--- src/rtl/led_pwm_peripheral.sv ---
// Purpose: memory-mapped LED driver with per-channel static/blink mode, global PWM dimming and SET/CLR/TGL helpers.
// Latency: reads are combinational; a register write at edge N reaches leds_o after edge N+1.
// Backpressure: none; every read and write strobe is accepted in the cycle it is presented.
module led_pwm_peripheral #(
  parameter int NUM_LEDS = 8,
  parameter int PWM_BITS = 8,
  parameter int BLINK_W  = 24
) (
  input  logic                clk,
  input  logic                rst,
  input  logic                rd_en_i,
  input  logic                wr_en_i,
  input  logic [31:0]         addr_i,
  input  logic [31:0]         data_i,
  output logic [31:0]         data_o,
  output logic [NUM_LEDS-1:0] leds_o
);

  // Word offsets, i.e. addr_i[4:2] of each register.
  localparam logic [2:0] REG_LED    = 3'd0;
  localparam logic [2:0] REG_OUT    = 3'd1;
  localparam logic [2:0] REG_MODE   = 3'd2;
  localparam logic [2:0] REG_PERIOD = 3'd3;
  localparam logic [2:0] REG_DUTY   = 3'd4;
  localparam logic [2:0] REG_SET    = 3'd5;
  localparam logic [2:0] REG_CLR    = 3'd6;
  localparam logic [2:0] REG_TGL    = 3'd7;

  logic [NUM_LEDS-1:0] led_q, led_d;
  logic [NUM_LEDS-1:0] mode_q, mode_d;
  logic [BLINK_W-1:0]  period_q, period_d;
  logic [PWM_BITS-1:0] duty_q, duty_d;
  logic [PWM_BITS-1:0] pwm_cnt_q, pwm_cnt_d;
  logic [BLINK_W-1:0]  blink_cnt_q, blink_cnt_d;
  logic                blink_ph_q, blink_ph_d;
  logic [NUM_LEDS-1:0] leds_q, leds_d;

  logic [2:0]          word_sel;
  logic                aligned;
  logic                wr_hit;
  logic                period_wr;
  logic                pwm_on;
  logic                unused_bits;

  assign word_sel  = addr_i[4:2];
  assign aligned   = (addr_i[1:0] == 2'b00);
  assign wr_hit    = wr_en_i && aligned;
  assign period_wr = wr_hit && (word_sel == REG_PERIOD);

  // Upper address bits and upper data bits are deliberately ignored.
  assign unused_bits = ^{addr_i[31:5], data_i};

  // Register-file next state: plain writes plus bit-set/clear/toggle on LED.
  always_comb begin
    led_d    = led_q;
    mode_d   = mode_q;
    period_d = period_q;
    duty_d   = duty_q;
    if (wr_hit) begin
      case (word_sel)
        REG_LED:    led_d    = data_i[NUM_LEDS-1:0];
        REG_MODE:   mode_d   = data_i[NUM_LEDS-1:0];
        REG_PERIOD: period_d = data_i[BLINK_W-1:0];
        REG_DUTY:   duty_d   = data_i[PWM_BITS-1:0];
        REG_SET:    led_d    = led_q | data_i[NUM_LEDS-1:0];
        REG_CLR:    led_d    = led_q & ~data_i[NUM_LEDS-1:0];
        REG_TGL:    led_d    = led_q ^ data_i[NUM_LEDS-1:0];
        default:    led_d    = led_q;
      endcase
    end
  end

  // Blink timebase: phase flips every PERIOD+1 cycles; a PERIOD write restarts the high phase.
  always_comb begin
    blink_cnt_d = blink_cnt_q + BLINK_W'(1);
    blink_ph_d  = blink_ph_q;
    if (period_wr || (period_q == '0)) begin
      blink_cnt_d = '0;
      blink_ph_d  = 1'b1;
    end else if (blink_cnt_q == period_q) begin
      blink_cnt_d = '0;
      blink_ph_d  = ~blink_ph_q;
    end
  end

  // PWM compare; an all-ones duty means fully on rather than one dark cycle per period.
  always_comb begin
    pwm_cnt_d = pwm_cnt_q + PWM_BITS'(1);
    pwm_on    = (pwm_cnt_q < duty_q) || (duty_q == {PWM_BITS{1'b1}});
  end

  // Per-channel output gating from the current (pre-write) register values.
  always_comb begin
    leds_d = led_q & {NUM_LEDS{pwm_on}} & (~mode_q | {NUM_LEDS{blink_ph_q}});
  end

  // State registers with synchronous reset taking precedence over writes.
  always_ff @(posedge clk) begin
    if (rst) begin
      led_q       <= '0;
      mode_q      <= '0;
      period_q    <= '0;
      duty_q      <= {PWM_BITS{1'b1}};
      pwm_cnt_q   <= '0;
      blink_cnt_q <= '0;
      blink_ph_q  <= 1'b1;
      leds_q      <= '0;
    end else begin
      led_q       <= led_d;
      mode_q      <= mode_d;
      period_q    <= period_d;
      duty_q      <= duty_d;
      pwm_cnt_q   <= pwm_cnt_d;
      blink_cnt_q <= blink_cnt_d;
      blink_ph_q  <= blink_ph_d;
      leds_q      <= leds_d;
    end
  end

  assign leds_o = leds_q;

  // Read mux: zero-extended register contents, zero for write-only, unmapped or idle.
  always_comb begin
    data_o = '0;
    if (rd_en_i && aligned) begin
      case (word_sel)
        REG_LED:    data_o[NUM_LEDS-1:0] = led_q;
        REG_OUT:    data_o[NUM_LEDS-1:0] = leds_q;
        REG_MODE:   data_o[NUM_LEDS-1:0] = mode_q;
        REG_PERIOD: data_o[BLINK_W-1:0]  = period_q;
        REG_DUTY:   data_o[PWM_BITS-1:0] = duty_q;
        default:    data_o = '0;
      endcase
    end
  end

endmodule

--- config.mk ---
export PLATFORM = ihp-sg13g2
export DESIGN_NAME = led_pwm_peripheral
export DESIGN_NICKNAME = d
export VERILOG_FILES = /design/src/rtl/led_pwm_peripheral.sv
export SDC_FILE = /design/constraint.sdc
export NUM_CORES = 1
export LEC_CHECK = 0
export CORE_MARGIN = 20
export CORE_UTILIZATION = 31
export CTS_CLUSTER_DIAMETER = 80
export DETAILED_ROUTE_END_ITERATION = 7
export DONT_BUFFER_PORTS = 1
export PLACE_DENSITY_LB_ADDON = 0.25
export SLEW_MARGIN = 30
export SYNTH_ARGS = -nofsm -noshare
export SYNTH_HDL_FRONTEND = slang
export SYNTH_SLANG_ARGS = --single-unit
export TNS_END_PERCENT = 20
--- constraint.sdc ---
create_clock -name clk -period 3.65 [get_ports clk]
set_input_delay 0.1825 -clock clk [delete_from_list [all_inputs] [get_ports clk]]
set_output_delay 0.1825 -clock clk [all_outputs]
set_load 0.02 [all_outputs]
### Word-level counts from Yosys, hierarchy flattened

Index checks and enable logic that the tools add are counted.

| cells by class | value |
|---|---|
| div/mod/pow operators | 0 |
| mux-type cells | 4 |
| $add $sub $neg | 2 |
| bitwise operators | 9 |
| magnitude comparators | 1 |
| multipliers | 0 |
| equal/unequal tests | 9 |
| reduce and logical (&&, ||, !) cells | 15 |
| shifts and indexed selects | 0 |

Operators by type and width:

| kind | count |
|---|---|
| 8-bit case mux with 5 select lines | 1 |
| 8-bit case mux with 4 select lines | 1 |
| 24-bit by 1-bit adder with 24-bit output (second input constant) | 1 |
| 8-bit bitwise AND | 3 |
| 24-bit == test | 1 |
| 24-bit zero test | 1 |
| 24-bit two-way mux | 1 |
| 16-bit two-way mux | 1 |
| 8-bit inverter | 2 |
| 8-bit bitwise OR | 2 |
| 3-bit == test (second input constant) | 4 |
| 8-bit by 1-bit adder with 8-bit output (second input constant) | 1 |
| 8-bit == test (second input constant) | 1 |
| 8-bit less-than comparator | 1 |
| 2-bit AND reduction | 4 |
| 8-bit bitwise XOR | 1 |
| 3-bit by 2-bit == test with 1-bit output (second input constant) | 2 |
| 4-bit nonzero test | 1 |
| 3-bit by 1-bit == test with 1-bit output (second input constant) | 1 |
| 1-bit logical AND | 3 |
| 3-bit zero test | 1 |
| 3-bit OR reduction | 1 |
| 2-bit zero test | 1 |
| 1-bit logical OR | 2 |
| 2 further kinds | 2 |

| storage, ports and cells | value |
|---|---|
| memory bits (read-only) | 0 |
| output and inout bits | 40 |
| latch bits | 0 |
| flip-flop bits (word level) | 89 |
| bits in writable memories | 0 |
| word-level logic and storage cells | 48 |
| input port bits | 68 |
| memories kept | 0 |

### Longest topological paths before layout

Gate-level depths: netlist (run 1).

| depth | value |
|---|---|
| depth after elaboration | 5 |
| depth in mapped cells | 8 |
| gate-level depth less buffers | 5 |

### Worst setup path before layout (run 1)

No wires, ideal clock.

| path | value |
|---|---|
| path type | register to register |
| start | reg blink_cnt_q[0] |
| end | reg blink_cnt_q[20] |
| buffers on the path | 1 |
| cell stages (with the launch flop) | 7 |
| setup time | 0.120 ns |
| data arrival time | 1.105 ns |
| period minus slack after synthesis | 1.225 ns |
| data required time | 3.530 ns |
| setup slack | 2.425 ns |
| cell sequence | dfrbpq_1 -> buf_8 -> nand4_1 -> nor4_2 -> nand4_1 -> xor2_1 -> nor2_2 |

| between the ends | value |
|---|---|
| longest elaborated chain between the ends | 2 |
| elaborated cells between the ends (all ways) | 3 |

RTL lines:

| what | RTL line | RTL |
|---|---|---|
| start: declaration | 34 | `logic [BLINK_W-1:0] blink_cnt_q, blink_cnt_d;` |
| start signal: assignment | 114 | `blink_cnt_q <= blink_cnt_d;` |
| parallel branches: the longest is 2 deep, another holds 24-bit by 1-bit adder with 24-bit output | - |  |

Several ways; the timed one is not identified.
A chain may end at the register's enable or synchronous reset.

### Worst setup path after layout (run 1)

Ends and elaborated chain as after synthesis.

==> impl_metrics.yaml, run 1 <==
global_routing:
  grt_pass1_wl_um: 30700
  grt_overflow: 0
  grtUsagemetal2: 0.156
  grt_usage: 0.0618
  antenna_found_initial: 0
  top_usage_layer: "Metal2"
  use_metal4: 0
  first_global_vias: 4159
  gr-usage-metal3: 0.0976
  grt_start_max_net_pins: 31
yosys:
  ys_seq_area_frac: 0.481
  synthCells: 573
  ys_types: 29
  synth_top_flop_cell: "dfrbpq_1"
  syn_area_um2: 9070
  synth-seq-cells: 89
  yosys_warnings: 1
  avgSynthCellArea_um2: 15.8
floorplanning:
  die_w_um: 211
  fp.coreArea_um2: 28300
  initial_core_util: 0.320
  num_tap_cells: 0
  boundaryPins: 108
  num_rows: 44
  die_h_um: 211
  fp.dieArea_um2: 44500
timing:
  tns_ns: 0
  rsz0062_at_grt: "no"
  skew_ns: 0.00494
  finalSetupViolCount: 0
  finalWorstSetupSlack_ns: 2.15
  relSlewSlack: 0.729
  post-route-period-util: 0.411
  drv_fanout: 1
  period_minus_slack_ns: 1.50
  drv_slew: 0
  tightest_slew_ns: 0.681
  max_freq_ghz: 0.666
  hold_viol_final: 0
placed_design:
  place_congestion: 0.498
  post-dp-hpwl_um: 14900
  portBuffers: 0
  dp_slack_ns: 2.10
clock_network:
  clock_latency_ns: 0.30
  cts_tree: "built"
  htreeDepth: 4
  clock_sinks: 89
  postCtsSetupRepairBufs: 0
  cts_root_buf: "buf_8"
  clk_pin_slew_worst_paths_ns: 0.03
  cts_buffer_depth: 2
  cts_buffers: 17
power:
  power.density_nw_per_um2: 221
  irDropWorstVdd_uv: 4470
  p_leak_uw: 1.14
drt:
  via_per_inst: 5.91
  drtPass1Iterations: 4
  ant_nets: 0
  routed_wl_um: 20800
  num_vias: 4134
  drcViolationCount: 0
  drt-initial-drc-count: 193
  wl_per_cell_um: 29.7
worst_hold_path:
  hp-class: "primary input to flop"
worst_setup_path:
  worstPathRequired_ns: 3.83
  worstPathCellList: "nand4_1 -> nor4_2 -> nand4_1 -> xor2_1 -> nor2_2"
  critical_path.slowest_cell: "nor4_2"
  critPathArrivalTime_ns: 1.68
  crit_top_cell: "nand4_1"
  slowest_delay_ns: 0.43
  r2r_setup_slack_ns: 2.15
  path_class: "flop to flop"
  cp-end-kind: "flop"
  worst-path-buf-inv: 0
  crit_fanout: 8
  path_delay_family: "simple AND/OR/NAND/NOR gates"
  worst_setup_path_start_kind: "flop"
run_status:
  violations: "max-fanout violations"
  outcome: "finished, violations left"
finish:
  drive_above_1_share: 0.0357
  num-nets-final: 763
  diodes: 0
  layout_common_cells: "dfrbpq_1 (89), tiehi (89), nand2_1 (78)"
  area_delta_synth_final_pct: 19.5
flow_run:
  maxCapViolCount: 0
[cell families (layout without fill, tap and decap cells)]
family                    after synthesis  after routing  synth area share
buffers and inverters                  55             87            0.0450
and+or+nand+nor                       263            263             0.255
DFF                                    89             89             0.481
xor gates and xnor gates               54             54            0.0865
muxes                                  16             16            0.0320
other                                   2             97           0.00160
AOI/OAI and AO/OA                      94             94            0.0988
[metal layers]
| layer | vias to the layer above | wire (um) |
|---|---|---|
| Metal3 | 65 | 9050 |
| Metal4 | 0 | 308 |
| Metal5 | - | 0 |
| Metal2 | 1922 | 11500 |
| Metal1 | 2147 | - |
[timing repair]
action / 4_1_cts / 5_1_grt
endpoints found under the setup margin: 0 / 0
resized for setup: 0 / 0
hold buffers: 28 / 1
endpoints found under the hold margin: 37 / 1
[worst paths after layout]
path,from,to,depth (start not counted)
worst max-delay path,blink_cnt_q[0],blink_cnt_q[20],5
worst min-delay path,rst,duty_q[7],1
worst max register to register,blink_cnt_q[0],blink_cnt_q[20],5
worst min register to register,led_q[4],leds_o[4],2
[synth_stat cells (13+ instances only)]
cell / count / share of area
nand2b_1: 13 / 0.013
a21oi_1: 61 / 0.061
or2_1: 23 / 0.023
nand3_1: 18 / 0.018
nor3_1: 13 / 0.013
buf_1: 36 / 0.029
dfrbpq_1: 89 / 0.48
nand2_1: 78 / 0.062
xnor2_1: 15 / 0.024
xor2_1: 39 / 0.062
a22oi_1: 15 / 0.018
nor2_1: 37 / 0.030
o21ai_1: 15 / 0.015
mux2_1: 16 / 0.032
and2_1: 29 / 0.029
[per-stage QoR]
step	utilization	hold WS (ns)	cells	area (um2)	power, uW
floorplan	-	0.281	668	9760	1400
global placement	0.336	0.262	639	9520	1390
detailed placement	0.336	0.266	639	9520	1390
CTS	0.380	0.000769	691	10800	2400
global route	0.382	0.00395	700	10800	2450
finish	0.382	0.00299	700	10800	2390
[final cells by class]
cell class	instances	area, um2
clock inverters	7	38.1
inverters	11	59.9
flip-flops and latches	89	4360
tie cells	97	704
multi-input cells	427	4280
fillers	1807	17500
repair buffers	52	640
clock buffers	17	749
[where the power goes]
group / switching [uW] / internal (uW)
Combinational: 49.9 / 38.1
Clock: 314 / 661
Sequential: 8.24 / 1320
[sequential cells by signal, summed over array words and instances, names as in the netlist]
| name | cells |
|---|---|
| blink_cnt_q | 24 |
| period_q | 24 |
| duty_q | 8 |
| led_q | 8 |
| leds_o | 8 |
| mode_q | 8 |
| pwm_cnt_q | 8 |
| blink_ph_q | 1 |
[worst register-to-register path, stage by stage (launching register included)]
cell,delay (ns)
dfrbpq_1,0.25
nand4_1,0.29
nor4_2,0.43
nand4_1,0.23
xor2_1,0.14
nor2_2,0.05
(Power assumes the default switching activity.)
==> inputs of run 2 (changes only) <==
--- a/config.mk
+++ b/config.mk
@@ -5,6 +5,7 @@
 export SDC_FILE = /design/constraint.sdc
 export NUM_CORES = 1
 export LEC_CHECK = 0
+export ABC_AREA = 1
 export CORE_MARGIN = 20
 export CORE_UTILIZATION = 31
 export CTS_CLUSTER_DIAMETER = 80
==> constraint.sdc (replaced) <==
create_clock -name clk -period 1.5 [get_ports clk]
set_input_delay 0.075 -clock clk [delete_from_list [all_inputs] [get_ports clk]]
set_output_delay 0.075 -clock clk [all_outputs]
set_load 0.02 [all_outputs]
==> impl_metrics.yaml, run 2 <==
worst_setup_path:
  worstPathCellList: "nand2_2 -> nor3_2 -> nand4_1 -> nor3_2 -> nand4_1 -> nor3_2 -> buf_1 -> buf_2 -> and2_1 -> nand2_2 -> inv_2 -> a21oi_2 -> nor3_2"
  critical_path.slowest_cell: "dfrbpq_2"
  worstPathRequired_ns: 1.67
  timing.rr.end: "blink_cnt_q[17]"
  slowest_delay_ns: 0.19
  worst_setup_path_start_kind: "flop"
  r2r_setup_slack_ns: -0.06
  rr_worst_depth: 13
  crit_top_cell: "nor3_2"
  critPathArrivalTime_ns: 1.73
  crit_fanout: 3
  cp-end-kind: "flop"
  worst-path-buf-inv: 3
  path_delay_family: "simple AND/OR/NAND/NOR gates"
  rr_startpoint: "blink_cnt_q[1]"
  path_class: "flop to flop"
  cp_num_cells: 13
timing:
  skew_ns: 0.00896
  period_minus_slack_ns: 1.56
  tns_ns: -0.168
  drv_fanout: 1
  finalWorstSetupSlack_ns: -0.0636
  tightest_slew_ns: 0.546
  hold_viol_final: 1
  relSlewSlack: 0.782
  rsz0062_at_grt: "yes"
  whs_ns: -0.00266
  finalSetupViolCount: 7
  post-route-period-util: 1.04
  max_freq_ghz: 0.640
  drv_slew: 0
placed_design:
  place_area_um2: 9670
  dp_slack_ns: -0.0512
  portBuffers: 0
  place_inst: 732
  place_congestion: 0.523
  post-dp-hpwl_um: 15800
global_routing:
  first_global_vias: 4558
  grt_start_max_net_pins: 17
  grt_overflow: 0
  grt_pass1_wl_um: 30600
  antenna_found_initial: 0
  grt_usage: 0.0645
drt:
  drt-initial-drc-count: 289
  wl_per_cell_um: 25.4
  drtPass1Iterations: 4
  via_per_inst: 5.74
  drcViolationCount: 0
  routed_wl_um: 20000
  ant_nets: 0
  num_vias: 4521
yosys:
  synth_top_flop_cell: "dfrbpq_1"
  syn_area_um2: 8530
  ys_seq_area_frac: 0.511
  synthCells: 582
  avgSynthCellArea_um2: 14.6
  synth_common_cells: "dfrbpq_1 (89), inv_1 (88), a21oi_1 (83)"
  synth.most_common_cell: "dfrbpq_1"
  post-synth-top-area-fraction: 0.511
  yosys_warnings: 1
  synth-seq-cells: 89
  synth_area_leaders: "dfrbpq_1 (51%), a21oi_1 (8.8%), o21ai_1 (7.9%), nor3_1 (6.2%), inv_1 (5.6%)"
  ys_types: 26
  yosysTopAreaCell: "dfrbpq_1"
floorplanning:
  num_rows: 43
  num_tap_cells: 0
  die_h_um: 206
  initial_core_util: 0.317
  boundaryPins: 108
  fp.dieArea_um2: 42400
  die_w_um: 206
  fp.coreArea_um2: 26900
clock_network:
  cts_buffers: 17
  clock_latency_ns: 0.30
  cts_buffer_depth: 2
  clock_sinks: 89
  clk_pin_slew_worst_paths_ns: 0.03
  cts_tree: "built"
  cts_root_buf: "buf_8"
  htreeDepth: 4
flow_run:
  maxCapViolCount: 0
finish:
  layout_common_cells: "inv_1 (93), tiehi (89), dfrbpq_1 (87)"
  design_area_um2: 11000
  drive_above_1_share: 0.0622
  diodes: 0
  final_cells: 788
  layout_commonest_cell: "inv_1"
  num-nets-final: 851
  largest_registers: "blink_cnt_q: 24 flops, period_q: 24 flops"
  area_delta_synth_final_pct: 28.8
power:
  p_leak_uw: 1.04
  p_sw_uw: 963
  p_int_uw: 4940
  irDropWorstVdd_uv: 10000
  p_total_uw: 5900
  combPwrFrac: 0.049
  power.density_nw_per_um2: 538
  seqPwrFrac: 0.550
  clock_power_share: 0.400
  switching_share: 0.163
worst_hold_path:
  min_to: "period_q[23]"
  hold_start: "rst"
  hold_depth: 3
  hp-class: "primary input to flop"
run_status:
  violations: "negative hold slack, max-fanout violations, negative setup slack"
  outcome: "finished, violations left"
[run 2: how the worst max path moves through the flow]
stage                            endpoint      startpoint  slack, ns
after floorplan           blink_cnt_q[22]  blink_cnt_q[0]      -0.10
after global routing      blink_cnt_q[22]  blink_cnt_q[3]      -0.25
after CTS                 blink_cnt_q[22]  blink_cnt_q[1]      -0.06
final                     blink_cnt_q[17]  blink_cnt_q[1]      -0.06
after global placement    blink_cnt_q[22]  blink_cnt_q[1]    -0.0006
after detailed placement  blink_cnt_q[22]  blink_cnt_q[1]      -0.05
[run 2: per-layer routing]
metal / routed length (um) / track usage / vias to the layer above
Metal2: 10500 / 0.159 / 2057
Metal4: 565 / 0.00106 / 2
Metal3: 8870 / 0.104 / 103
Metal1: - / - / 2359
Metal5: 15 / 0 / -
[run 2: final cells by class]
| type | count | area (um2) |
|---|---|---|
| Tie cell | 97 | 704 |
| Inverter | 89 | 490 |
| Clock buffer | 17 | 749 |
| Multi-Input combinational cell | 371 | 3470 |
| Fill cell | 1731 | 15900 |
| Clock inverter | 7 | 38.1 |
| Sequential cell | 89 | 4360 |
| Timing Repair Buffer | 118 | 1160 |
[run 2: stage by stage]
step           hold WS (ns)   util
3_5_place_dp          0.147  0.359
5_1_grt             0.00978  0.408
3_3_place_gp          0.149  0.359
2_1_floorplan         0.214      -
4_1_cts             0.00462  0.405
6_report           -0.00266  0.408
[run 2: power by group through the flow]
stage / clock network (uW) / registers [uW] / logic [uW]
2_1_floorplan: 0 / 3270 / 162
3_3_place_gp: 0 / 3280 / 215
3_5_place_dp: 0 / 3280 / 219
4_1_cts: 2430 / 3250 / 281
5_1_grt: 2510 / 3250 / 327
6_report: 2360 / 3250 / 292
[run 2: what timing repair did]
action | 4_1_cts | 5_1_grt
gates cloned | 0 | 0
endpoints found under the setup margin | 5 | 25
hold endpoints to repair | 56 | 0
setup buffers | 0 | 3
pin swaps | 0 | 3
hold buffers | 27 | 0
resized for setup | 0 | 12
[run 2: cell families (layout without fill, tap and decap cells)]
logic type             after synthesis  count (layout)  synth area share
buffers and inverters              120             231            0.0834
AND/OR/NAND/NOR                    171             171             0.174
flip-flops                          89              89             0.511
XOR/XNOR                            15              15            0.0255
AO/OA/AOI/OAI                      185             185             0.204
other                                2              97           0.00170
[run 2: tightest hold or removal path, stage by stage]
cell	delay [ns]
inv_1	0.07
o21ai_1	0.08
a21oi_1	0.04
==> inputs of run 3 (changes only) <==
--- a/config.mk
+++ b/config.mk
@@ -6,11 +6,11 @@
 export NUM_CORES = 1
 export LEC_CHECK = 0
 export ABC_AREA = 1
+export BUFFER_PORTS_ARGS = -buffer_cell sg13g2_buf_2
 export CORE_MARGIN = 20
 export CORE_UTILIZATION = 31
 export CTS_CLUSTER_DIAMETER = 80
 export DETAILED_ROUTE_END_ITERATION = 7
-export DONT_BUFFER_PORTS = 1
 export PLACE_DENSITY_LB_ADDON = 0.25
 export SLEW_MARGIN = 30
 export SYNTH_ARGS = -nofsm -noshare
==> constraint.sdc (replaced) <==
create_clock -name clk -period 1.4 [get_ports clk]
set_input_delay 0.07 -clock clk [delete_from_list [all_inputs] [get_ports clk]]
set_output_delay 0.07 -clock clk [all_outputs]
set_load 0.02 [all_outputs]
==> impl_metrics.yaml, run 3 (same netlist as run 2, synthesis figures left out) <==
run_status:
  outcome: "finished, violations left"
  violations: "max-fanout violations, negative setup slack"
placed_design:
  dp_slack_ns: -0.192
  portBuffers: 64
  place_area_um2: 10100
  post-dp-hpwl_um: 15900
  place_congestion: 0.526
power:
  clock_power_share: 0.406
  irDropWorstVdd_uv: 19900
  seqPwrFrac: 0.542
  p_sw_uw: 1040
  combPwrFrac: 0.051
  switching_share: 0.163
  p_leak_uw: 1.03
  p_int_uw: 5360
  power.density_nw_per_um2: 568
drt:
  num_vias: 4630
  drt-initial-drc-count: 207
  ant_nets: 0
  drtPass1Iterations: 4
  routed_wl_um: 19800
  drcViolationCount: 0
  via_per_inst: 5.56
  wl_per_cell_um: 23.8
worst_setup_path:
  rr_worst_depth: 11
  timing.rr.end: "blink_cnt_q[22]"
  cp-end-kind: "flop"
  worst-path-buf-inv: 0
  r2r_setup_slack_ns: -0.15
  path_class: "flop to flop"
  path_delay_family: "simple AND/OR/NAND/NOR gates"
  slowest_delay_ns: 0.19
  startpoint: "blink_cnt_q[1]"
  cp-endpoint: "blink_cnt_q[22]"
  worst_setup_path_start_kind: "flop"
  rr_startpoint: "blink_cnt_q[1]"
  crit_fanout: 3
  worstPathCellList: "nand2_2 -> nor3_2 -> nand4_1 -> nor3_2 -> nand4_1 -> nor3_2 -> nand3_1 -> nor2_2 -> nand3_1 -> nand2_1 -> nor2b_1"
  worstPathRequired_ns: 1.58
  crit_top_cell: "nor3_2"
  critPathArrivalTime_ns: 1.73
  critical_path.slowest_cell: "dfrbpq_2"
  cp_num_cells: 11
finish:
  layout_common_cells: "inv_1 (95), tiehi (89), dfrbpq_1 (87)"
  regArea_um2: 4360
  fillers: 1693
  drive_above_1_share: 0.125
  multi_input_area_um2: 3480
  layout_commonest_cell: "inv_1"
  area_delta_synth_final_pct: 32.4
  design_area_um2: 11300
  num-nets-final: 888
  diodes: 0
  largest_registers: "blink_cnt_q: 24 flops, period_q: 24 flops"
global_routing:
  grt_usage: 0.0643
  antenna_found_initial: 0
  grt_pass1_wl_um: 30900
  grt_overflow: 0
  grt_start_max_net_pins: 17
  gr-usage-metal3: 0.101
  first_global_vias: 4673
  grtUsagemetal2: 0.163
  top_usage_layer: "Metal2"
  use_metal4: 0
timing:
  drv_fanout: 1
  whs_ns: 0.0335
  skew_ns: 0.00625
  post-route-period-util: 1.11
  hold_viol_final: 0
  drv_slew: 0
  rsz0062_at_grt: "yes"
  tns_ns: -0.657
  period_minus_slack_ns: 1.55
  max_freq_ghz: 0.646
  finalSetupViolCount: 9
  tightest_slew_ns: 0.381
  finalWorstSetupSlack_ns: -0.149
  relSlewSlack: 0.848
floorplanning:
  num_rows: 43
  fp.dieArea_um2: 42400
  die_h_um: 206
  die_w_um: 206
  initial_core_util: 0.317
  fp.coreArea_um2: 26900
  num_tap_cells: 0
  boundaryPins: 108
clock_network:
  clock_sinks: 89
  cts_buffer_depth: 2
  cts_buffers: 17
  htreeDepth: 4
  cts_root_buf: "buf_8"
  clock_latency_ns: 0.30
  clk_pin_slew_worst_paths_ns: 0.03
  cts_tree: "built"
flow_run:
  maxCapViolCount: 0
worst_hold_path:
  hp-class: "primary input to flop"
  hold_start: "data_i[0]"
run 3: changes by cell type in the layout (fill, tap and decap cells not counted), sizes merged:
cell,change
buf,+56
dlygate4sd3,-11
run 3: stage by stage:
| step | utilization | instances | total power [uW] |
|---|---|---|---|
| final | 0.419 | 833 | 6410 |
| after floorplan | - | 677 | 3680 |
| after CTS | 0.418 | 833 | 6460 |
| after detailed placement | 0.376 | 783 | 3800 |
| after global placement | 0.376 | 783 | 3790 |
| after global routing | 0.419 | 833 | 6610 |
run 3: worst min path at each step:
stage | end | slack, ns | cells after the start
after floorplan | duty_q[0] | 0.21 | 2
after global placement | pwm_cnt_q[0] | 0.28 | 1
after detailed placement | period_q[9] | 0.28 | 3
after CTS | mode_q[0] | 0.02 | 3
after global routing | duty_q[2] | 0.03 | 3
final | mode_q[0] | 0.03 | 3
run 3: repair_timing:
action / in CTS / in global routing
hold endpoints to repair: 16 / 0
hold buffers: 16 / 0
setup buffers: 2 / 0
endpoints found under the setup margin: 16 / 27
pin swaps: 6 / 4
resized for setup: 3 / 6
run 3: power groups by stage:
stage | combinational [uW] | sequential (uW) | clock [uW]
2_1_floorplan | 174 | 3500 | 0
3_3_place_gp | 287 | 3510 | 0
3_5_place_dp | 289 | 3510 | 0
4_1_cts | 321 | 3480 | 2670
5_1_grt | 372 | 3480 | 2760
6_report | 329 | 3480 | 2600
run 3: per-layer routing:
metal,share of wire,routed length [um]
Metal5,0.0027,54
Metal4,0.037,742
Metal3,0.43,8460
Metal2,0.53,10600
run 3: area by class of cell:
class,count,share of cell area
repair buffers,155,0.124
multi-input cells,371,0.309
tie cells,97,0.0624
inverters,89,0.0431
clock inverters,7,0.00338
clock buffers,25,0.0715
flip-flops and latches,89,0.387
run 3: worst reg2reg max path: cells and delay by family, from the launching register on:
family,cells,stage delay [ns]
flops,1,0.19
simple gates,11,1.25
